File: src/rtl/rf_write_arbiter.sv
// rf_write_arbiter
// Shares the single write port of the 8x16 register file between CPU
// writeback (req0) and an auxiliary loader (req1). Ties between the two
// requesters are broken round-robin. An optional clear sweep zeroes every
// register after reset or when sw_clear is pulsed.
//
// Build option: define RF_CLEAR_EN to compile in the CLEAR sweep and sw_clear.
// Without it the block is permanently in RUN, sw_clear is ignored and busy is 0.
//
// Ports:
//   clk, rst_n                      clock, asynchronous active-low reset
//   reqN_valid/addr/data            requester N write request (N = 0, 1)
//   reqN_ready                      combinational accept, high only for the grantee
//   sw_clear                        single-cycle pulse requesting a clear sweep
//   rf_we, rf_wa, rf_wd             registered register-file write port
//   grant_id                        source of the current rf_we cycle (0 during clear)
//   busy                            high while a clear sweep is in progress
module rf_write_arbiter #(
  parameter int unsigned DW = 16,
  parameter int unsigned AW = 3
) (
  input  logic          clk,
  input  logic          rst_n,
  input  logic          req0_valid,
  input  logic [AW-1:0] req0_addr,
  input  logic [DW-1:0] req0_data,
  output logic          req0_ready,
  input  logic          req1_valid,
  input  logic [AW-1:0] req1_addr,
  input  logic [DW-1:0] req1_data,
  output logic          req1_ready,
  input  logic          sw_clear,
  output logic          rf_we,
  output logic [AW-1:0] rf_wa,
  output logic [DW-1:0] rf_wd,
  output logic          grant_id,
  output logic          busy
);

  logic          pri;         // index that wins when both requesters are valid
  logic          clearing_c;  // sweep owns the write port this cycle
  logic [AW-1:0] clr_idx_c;   // sweep address for this cycle
  logic          gnt_c;       // granted index
  logic          xfer_c;      // a request is accepted on the next edge

`ifdef RF_CLEAR_EN
  typedef enum logic {
    ST_RUN   = 1'b0,
    ST_CLEAR = 1'b1
  } state_t;

  state_t        state;
  logic [AW-1:0] clr_idx;

  // Sweep sequencer: walks clr_idx over every register, then hands over to RUN.
  // sw_clear is only honoured in RUN, so a sweep in progress never restarts.
  always_ff @(posedge clk or negedge rst_n) begin
    if (!rst_n) begin
      state   <= ST_CLEAR;
      clr_idx <= '0;
    end else if (state == ST_CLEAR) begin
      clr_idx <= clr_idx + AW'(1);
      if (&clr_idx) state <= ST_RUN;
    end else if (sw_clear) begin
      state <= ST_CLEAR;
    end
  end

  assign clearing_c = (state == ST_CLEAR);
  assign clr_idx_c  = clr_idx;
  assign busy       = clearing_c;
`else
  logic unused_sw_clear;

  assign unused_sw_clear = sw_clear;
  assign clearing_c      = 1'b0;
  assign clr_idx_c       = '0;
  assign busy            = 1'b0;
`endif

  // Grant: a lone requester wins outright; on a tie the pointer decides.
  always_comb begin
    gnt_c  = req1_valid;
    if (req0_valid && req1_valid) gnt_c = pri;
    xfer_c = !clearing_c && (req0_valid || req1_valid);
  end

  assign req0_ready = xfer_c && !gnt_c;
  assign req1_ready = xfer_c &&  gnt_c;

  // Registered write port. A transfer accepted in the same cycle as sw_clear
  // still issues here; the sweep follows on the next cycle.
  always_ff @(posedge clk or negedge rst_n) begin
    if (!rst_n) begin
      rf_we    <= 1'b0;
      rf_wa    <= '0;
      rf_wd    <= '0;
      grant_id <= 1'b0;
      pri      <= 1'b0;
    end else if (clearing_c) begin
      rf_we    <= 1'b1;
      rf_wa    <= clr_idx_c;
      rf_wd    <= '0;
      grant_id <= 1'b0;
    end else begin
      rf_we <= xfer_c;
      if (xfer_c) begin
        rf_wa    <= gnt_c ? req1_addr : req0_addr;
        rf_wd    <= gnt_c ? req1_data : req0_data;
        grant_id <= gnt_c;
        pri      <= !gnt_c;
      end
    end
  end

endmodule

File: config.mk
export PLATFORM = ihp-sg13g2
export DESIGN_NAME = rf_write_arbiter
export DESIGN_NICKNAME = d
export VERILOG_FILES = /design/src/rtl/rf_write_arbiter.sv
export SDC_FILE = /design/constraint.sdc
export NUM_CORES = 1
export LEC_CHECK = 0
export ABC_AREA = 1
export BUFFER_PORTS_ARGS = -buffer_cell sg13g2_buf_2
export CELL_PAD_IN_SITES_DETAIL_PLACEMENT = 1
export CELL_PAD_IN_SITES_GLOBAL_PLACEMENT = 1
export CORE_MARGIN = 25
export CORE_UTILIZATION = 36
export DETAILED_ROUTE_END_ITERATION = 6
export GPL_ROUTABILITY_DRIVEN = 0
export GPL_TIMING_DRIVEN = 0
export PLACE_DENSITY_LB_ADDON = 0.1
export SYNTH_ARGS = -nofsm -noshare
export SYNTH_HDL_FRONTEND = slang
export SYNTH_SLANG_ARGS = --single-unit
File: constraint.sdc
create_clock -name clk -period 1 [get_ports clk]
set_input_delay 0.05 -clock clk [delete_from_list [all_inputs] [get_ports clk]]
set_output_delay 0.05 -clock clk [all_outputs]
set_load 0.02 [all_outputs]
==> results.md, run 1 <==
- The clock network fraction of design power is 0.184.
- The area growth from synthesis to layout is 39.9%.
- For this design, the slowest cell found on the critical path is dfrbpq_2.
- The TritonCTS clock tree is done.
- The tap cell count is 0.
- In the final timing run, aggregate negative setup slack is 0 ns.
- The tightest hold margin is 0.0389 ns.
- The worst-case clock buffer depth is 2.
- The number of register bits inferred by synthesis is 22.
- The cell area that synthesis handed to floorplanning was 1950 um2.
- Setup violations remaining at the end of the flow were counted as 0.
- The element type at the critical path end is an output pin.
- The biggest cell delay along the critical path is 0.20 ns.
- The largest area contributor in the netlist is dfrbpq_1.
- The synthesized instance count is 119.
- The H-tree was split into 2 levels.
- After detailed routing, the average wire length per cell comes to 29.5 um.
- The register cell area after layout is 1080 um2.
- Derived from the worst setup path, the maximum achievable clock frequency is 1.09 GHz.
- The die is 124 um wide.
- In this run the clock root is driven by a buf_4.
- The relative contribution of combinational cells to total power is 0.187.
- Setup repair after global routing left no endpoint under its margin.
- For this run, the number of Yosys warnings is 1.
- Internal power comes to 1670 uW.
- The y dimension of the die is 124 um.
- Of the total power, the share spent switching nets is 0.212.
- Measured against its own limit, the worst slew margin works out to 0.902.
- The total chip power is 2120 uW.
- The detailed-route vias per instance is 5.25.
- The initialized floorplan defines 19 standard-cell rows.
- The synthesized netlist contains 15 unique library cells.
- Of the available clock period, the critical path in the final layout requires 0.918.
- The number of hold buffers added after CTS was 0.
- The slew at the pin with the worst max-slew slack is 0.245 ns.
- The initial antenna violation count is 0.
- The net total in the final layout is 244.
- Across the run, the number of max-cap violations was 0.
- The fill cell instance count of the final layout is 388.
- The floorplan step defined a core boundary enclosing 5240 um2.
- After detailed routing, the number of remaining DRC violations is 0.
- The number of optimization iterations in the first detailed-route pass is 4.
- In this run the power spent charging and discharging nets is 450 uW.
- The analysis attributes to cell leakage a power of 0.152 uW.
- The kind of cell with the highest combined delay on the critical path is buffers and inverters.
- The routed design has 5.94 mm of wire.
- The number of hold-slack violations in the final timing report is 0.
- The worst clock skew is 0.00196 ns.
- STA classifies the critical path startpoint as a register.
- The synthesized area per cell is 16.4 um2.
- The run finished with clean final reports.
- The total overflow left after global routing is 0.
- The power share of the sequential group is 0.628.
- The count of antenna diodes in the layout is 0.
- The DRC marker count from the first detailed-route iteration is 48.
- The die covers 15,300 um2.
- By area the synthesized netlist is led by dfrbpq_1, nand3_1, nand2_1.
- In this run the worst path has a maximum fanout of 8.
- The power density normalized to cell area is 774 nW/um2.
- The number of clock buffers inserted by TritonCTS is 5.
- The HPWL after detailed placement is 5.07 mm.
- The max-fanout violation count is 0.
- The critical path required time is 0.95 ns.
- The type of the worst setup path is reg2out.
- The routed layout has 1,056 vias.
- The worst path setup slack after routing is 0.0822 ns.
- IR analysis of the VDD net gives a maximum drop of 4000 uV.
- For the worst-skew pair, the clock arrives at the later sink with an insertion delay of 0.19 ns.
- The number of clock sinks is 22.
- Port buffering added 64 buffers.
- The critical path contains buffers and inverters numbering 5 combined.
- The min-delay analysis places its worst path in the category in2reg.
- The number of max-slew violations in the final report was 0.
- The smallest clock period supported by the final layout is computed as 0.918 ns.
- The share of cells above drive strength 1 is 0.468.
- The number of instances resized during post-cts repair is 2.
- The initial utilization of the core area, before any placement, comes to 0.373.
- After clock tree synthesis, the clock-pin slew on the worst setup and hold paths is 0.05 ns.
- The post-CTS setup buffer count is 0.
- The area used by multi-input combinational logic is 719 um2.
- The area share of the leading cell type in the synthesized netlist is 0.552.
- The signal on the critical path passes through inv_2, nand2_2, buf_4, buf_8, nand2_2, inv_1, buf_8.
- The number of global-route vias before repair is 1,216.
- The maximum number of pins on one net before global-route repair is 9.
- The arrival time at the worst endpoint is 0.87 ns.
- The sequential cell area fraction in the yosys report is 0.552.
- In the global route stage, overall resource usage came out at 0.0530.
- At the placement stage, the worst setup path has a slack of 0.113 ns.
- The number of I/O pins is 67.
- The post-synthesis net count is 162.
- The count of nets left with antenna violations after detail routing is 0.
- The first global-routing pass estimated 8.89 mm of wire.
[area by class of cell]
type                       count  share of cell area
inverter                       5              0.0126
timing repair buffer          75               0.253
tie                            1             0.00265
clock inverter                 2             0.00398
multi-input combinational     82               0.263
sequential                    22               0.395
clock buffer                   5              0.0265
buffer                         9              0.0438
[cells by family after synthesis]
family,synth area share
buffers and inverters,0.0789
AOI/OAI and AO/OA,0.0167
and+or+nand+nor,0.349
other,0.00371
DFF,0.552
[power groups by stage]
stage | clock, uW | sequential, uW | combinational (uW)
final | 390 | 1330 | 396
after global routing | 440 | 1340 | 437
after CTS | 405 | 1330 | 396
after detailed placement | 0 | 1340 | 392
after global placement | 0 | 1340 | 367
after floorplan | 0 | 1390 | 129
[worst min-delay path, delay by kind of cell]
kind | cells | cell delay [ns]
and+or+nand+nor | 2 | 0.08
buffers and inverters | 1 | 0.06
[state kept, by name, summed over array words and instances (netlist names)]
signal / cells
grant_id: 1
pri: 1
rf_wa: 3
rf_we: 1
rf_wd: 16
[path summary, 6_finish.rpt]
check / end / cells after the start / slack [ns] / start
max in group asynchronous: grant_id / 3 / 0.42 / rst_n
min: rf_wd[3] / 3 / 0.04 / req0_data[3]
max: req1_ready / 7 / 0.08 / pri
min in group asynchronous: rf_wd[13] / 2 / 0.27 / rst_n
min reg2reg: grant_id / 2 / 0.30 / grant_id
max reg2reg: rf_wd[2] / 5 / 0.11 / pri
[routing by layer]
layer / GRT usage / vias up / wire, um
Metal2: 0.136 / 480 / 3260
Metal5: 0 / - / 0
Metal4: 0 / 0 / 67
Metal1: - / 568 / -
Metal3: 0.0826 / 8 / 2610
[cells in the mapped netlist]
library cell and instances:
nand2_1 30, a21oi_2 1, o21ai_1 2, nor2_2 1, buf_1 1, buf_4 2, buf_2 4, inv_2 1
dfrbpq_1 22, nand3_1 38, tielo 1, nand2_2 10, buf_8 2, inv_4 1, inv_1 3
[per-stage QoR]
| stage | cells | util | cell area, um2 |
|---|---|---|---|
| 3_3_place_gp | 183 | 0.484 | 2530 |
| 3_5_place_dp | 194 | 0.499 | 2610 |
| 6_report | 201 | 0.522 | 2730 |
| 2_1_floorplan | 119 | - | 1950 |
| 4_1_cts | 201 | 0.516 | 2710 |
| 5_1_grt | 201 | 0.522 | 2730 |
[cells in the final DEF, fill, tap and decap left out]
cell type	n
buf_2	67
nand3_1	38
nand2_1	29
dfrbpq_1	21
nand2_2	11
buf_1	11
buf_4	7
inv_1	5
buf_8	4
o21ai_1	2
nor2_2	1
inv_4	1
a21oi_2	1
inv_2	1
tielo	1
dfrbpq_2	1
No activity file was read; power rests on OpenSTA's default activity.
==> run 2: changes to the inputs <==
- CTS_BUF_LIST: default -> sg13g2_buf_16
==> results.md, run 2 (synthesis results as in run 1) <==
- The run finished with clean final reports.
- The highest ir drop seen on vdd is 8270 uV.
- The library cell used most frequently in the layout, excluding fill and tap cells, is buf_2.
- The critical path ends at req1_ready.
- The power share of the sequential group is 0.488.
- The largest registers in the layout are rf_wd (16), rf_wa (3).
- For this design the static power due to leakage is 0.146 uW.
- The count of buffers added on input and output ports is 64.
- The final cycle utilization of the critical path is 0.902.
- The clock-pin transition on the worst setup and hold timing paths is 0.02 ns.
- The startpoint identified for the worst register-to-register timing path is pri.
- The number of flip-flops in the largest register is 16.
- In this run the horizontal extent of the chip is 124 um.
- The y dimension of the die is 124 um.
- The initial antenna violation count is 0.
- The worst register-to-register path has a depth of 5.
- The cell sitting at the root of the clock tree is a buf_16.
- The switching part of the total power is 0.194.
- The floorplan row count is 19.
- The number of clock sinks is 22.
- The origin of the worst setup path is pri.
- Internal power comes to 2210 uW.
- Summed over all layers, the routed wires come to 5.99 mm.
- The number of hold-slack violations in the final timing report is 0.
- The worst setup path is of the reg2out kind.
- The average detailed-routed wire length per instance is 29.8 um.
- The power density normalized to cell area is 955 nW/um2.
- The final total negative setup slack is 0 ns.
- The starting density of the core is 0.373.
- The highest attainable clock frequency is 1.11 GHz.
- The count of endpoints failing setup in the final report is 0.
- Along the worst path, the maximum fanout reaches 8.
- The tool flagged a number of max-cap violations equal to 0.
- The detailed-route vias per instance is 5.31.
- Setup repair after global routing left no endpoint under its margin.
- The count of nets left with antenna violations after detail routing is 0.
- The worst register-to-register path ends at rf_wd[2].
- The post-CTS setup buffer count is 0.
- The number of max-slew violations in the final report is 0.
- For the worst setup path, the data required time is 0.95 ns.
- The number of antenna diodes in the final layout is 0.
- Entering global routing, the biggest net connects 9 pins.
- The number of instances resized during post-cts repair is 1.
- Timing analysis after detailed placement gives a worst setup slack of 0.113 ns.
- The register cell area after layout is 1080 um2.
- The switching power total is 530 uW.
- The worst path setup slack after routing is 0.0978 ns.
- More flip-flops sit in one register than any other, and that register is rf_wd.
- The TritonCTS clock tree is done.
- For this run, the total global-route usage over all layers was measured as 0.0542.
- For the worst setup path, the data arrival time is 0.85 ns.
- For this run, the post-layout net count is 244.
- The layout has 381 filler cells.
- Relative to the synthesized area, the layout overhead comes to 46.5%.
- The max-fanout violation count is 0.
- The element type at the critical path end is an output pin.
- In this run the register-to-register setup slack is 0.11 ns.
- The die covers 15,300 um2.
- Of the total power, combinational logic draws 0.141.
- The DRC marker count from the first detailed-route iteration is 33.
- The number of buffers inserted by hold repair at cts is 0.
- The area used by multi-input combinational logic is 719 um2.
- The first global-routing pass estimated 8.96 mm of wire.
- The first detailed-routing pass took 4 iterations.
- The minimum clock period is 0.902 ns.
- The core region area is 5240 um2.
- The number of clock buffers inserted by TritonCTS is 5.
- After global routing the overflow that remains totals 0.
- The number of remaining DRC errors is 0.
- The share of cells above drive strength 1 is 0.463.
- The worst-case clock buffer depth is 2.
- Across all layers, the routed design uses 1,068 vias.
- The startpoint class of the critical path is a register.
- The number of global-route vias before repair came to 1,226.
- Measured against its own limit, the worst slew margin works out to 0.900.
- For the pin with the worst max-slew slack, the measured transition is 0.250 ns.
- The clock reaches the later pin of the worst-skew pair after 0.13 ns.
- 67 I/O pins were placed.
- The worst clock skew is 0.00163 ns.
- The depth of the CTS H-tree is 2.
- The worst min-delay path category is in2reg.
- The clock network fraction of design power is 0.371.
- The tap cell count is 0.
- The HPWL after detailed placement is 5.07 mm.
- In the layout the commonest cells are buf_2, nand3_1, nand2_1.
run 2: cell count changes in the layout (fill, tap and decap cells not counted):
| cell | change |
|---|---|
| buf_2 | +1 |
| buf_8 | -2 |
| buf_4 | -4 |
| buf_16 | +5 |
| dfrbpq_1 | +1 |
| dfrbpq_2 | -1 |
run 2: worst min path at each step:
stage | startpoint | endpoint | slack [ns] | cells past startpoint
2_1_floorplan | req0_valid | grant_id | 0.13 | 1
3_3_place_gp | req0_data[2] | rf_wd[2] | 0.23 | 3
3_5_place_dp | req0_addr[0] | rf_wa[0] | 0.24 | 3
4_1_cts | req0_addr[1] | rf_wa[1] | 0.09 | 3
5_1_grt | req0_data[0] | rf_wd[0] | 0.10 | 3
6_report | req0_data[3] | rf_wd[3] | 0.1 | 3
run 2: layer usage:
metal,GRT usage,up-vias,routed length [um]
Metal5,0,-,0
Metal4,0,0,6
Metal3,0.0812,4,2630
Metal2,0.143,495,3350
Metal1,-,569,-
run 2: worst max-delay path: stages (launching register included):
cell      delay [ns]
dfrbpq_1        0.20
inv_2           0.04
nand2_2         0.05
buf_4           0.11
buf_4           0.12
nand2_2         0.06
inv_1           0.05
buf_2           0.10
run 2: layout make-up:
cell class              count  share of cell area
flip-flops and latches     22               0.376
multi-input cells          82               0.251
repair buffers             75               0.233
clock buffers               5              0.0792
plain buffers               9              0.0418
inverters                   5              0.0120
clock inverters             2             0.00380
tie cells                   1             0.00253
run 2: metrics by stage:
step	util	std cells	power [uW]	cell area (um2)	hold WS [ns]
finish	0.546	201	2740	2860	0.0971
detailed placement	0.499	194	1730	2610	0.240
global placement	0.484	183	1700	2530	0.230
global route	0.546	201	2840	2860	0.100
CTS	0.545	201	2760	2850	0.0872
floorplan	-	119	1520	1950	0.131
run 2: power by group through the flow:
stage               combinational (uW)  sequential (uW)  clock, uW
floorplan                          129             1390          0
global placement                   367             1340          0
detailed placement                 392             1340          0
CTS                                394             1340       1030
global route                       426             1340       1070
finish                             387             1330       1010
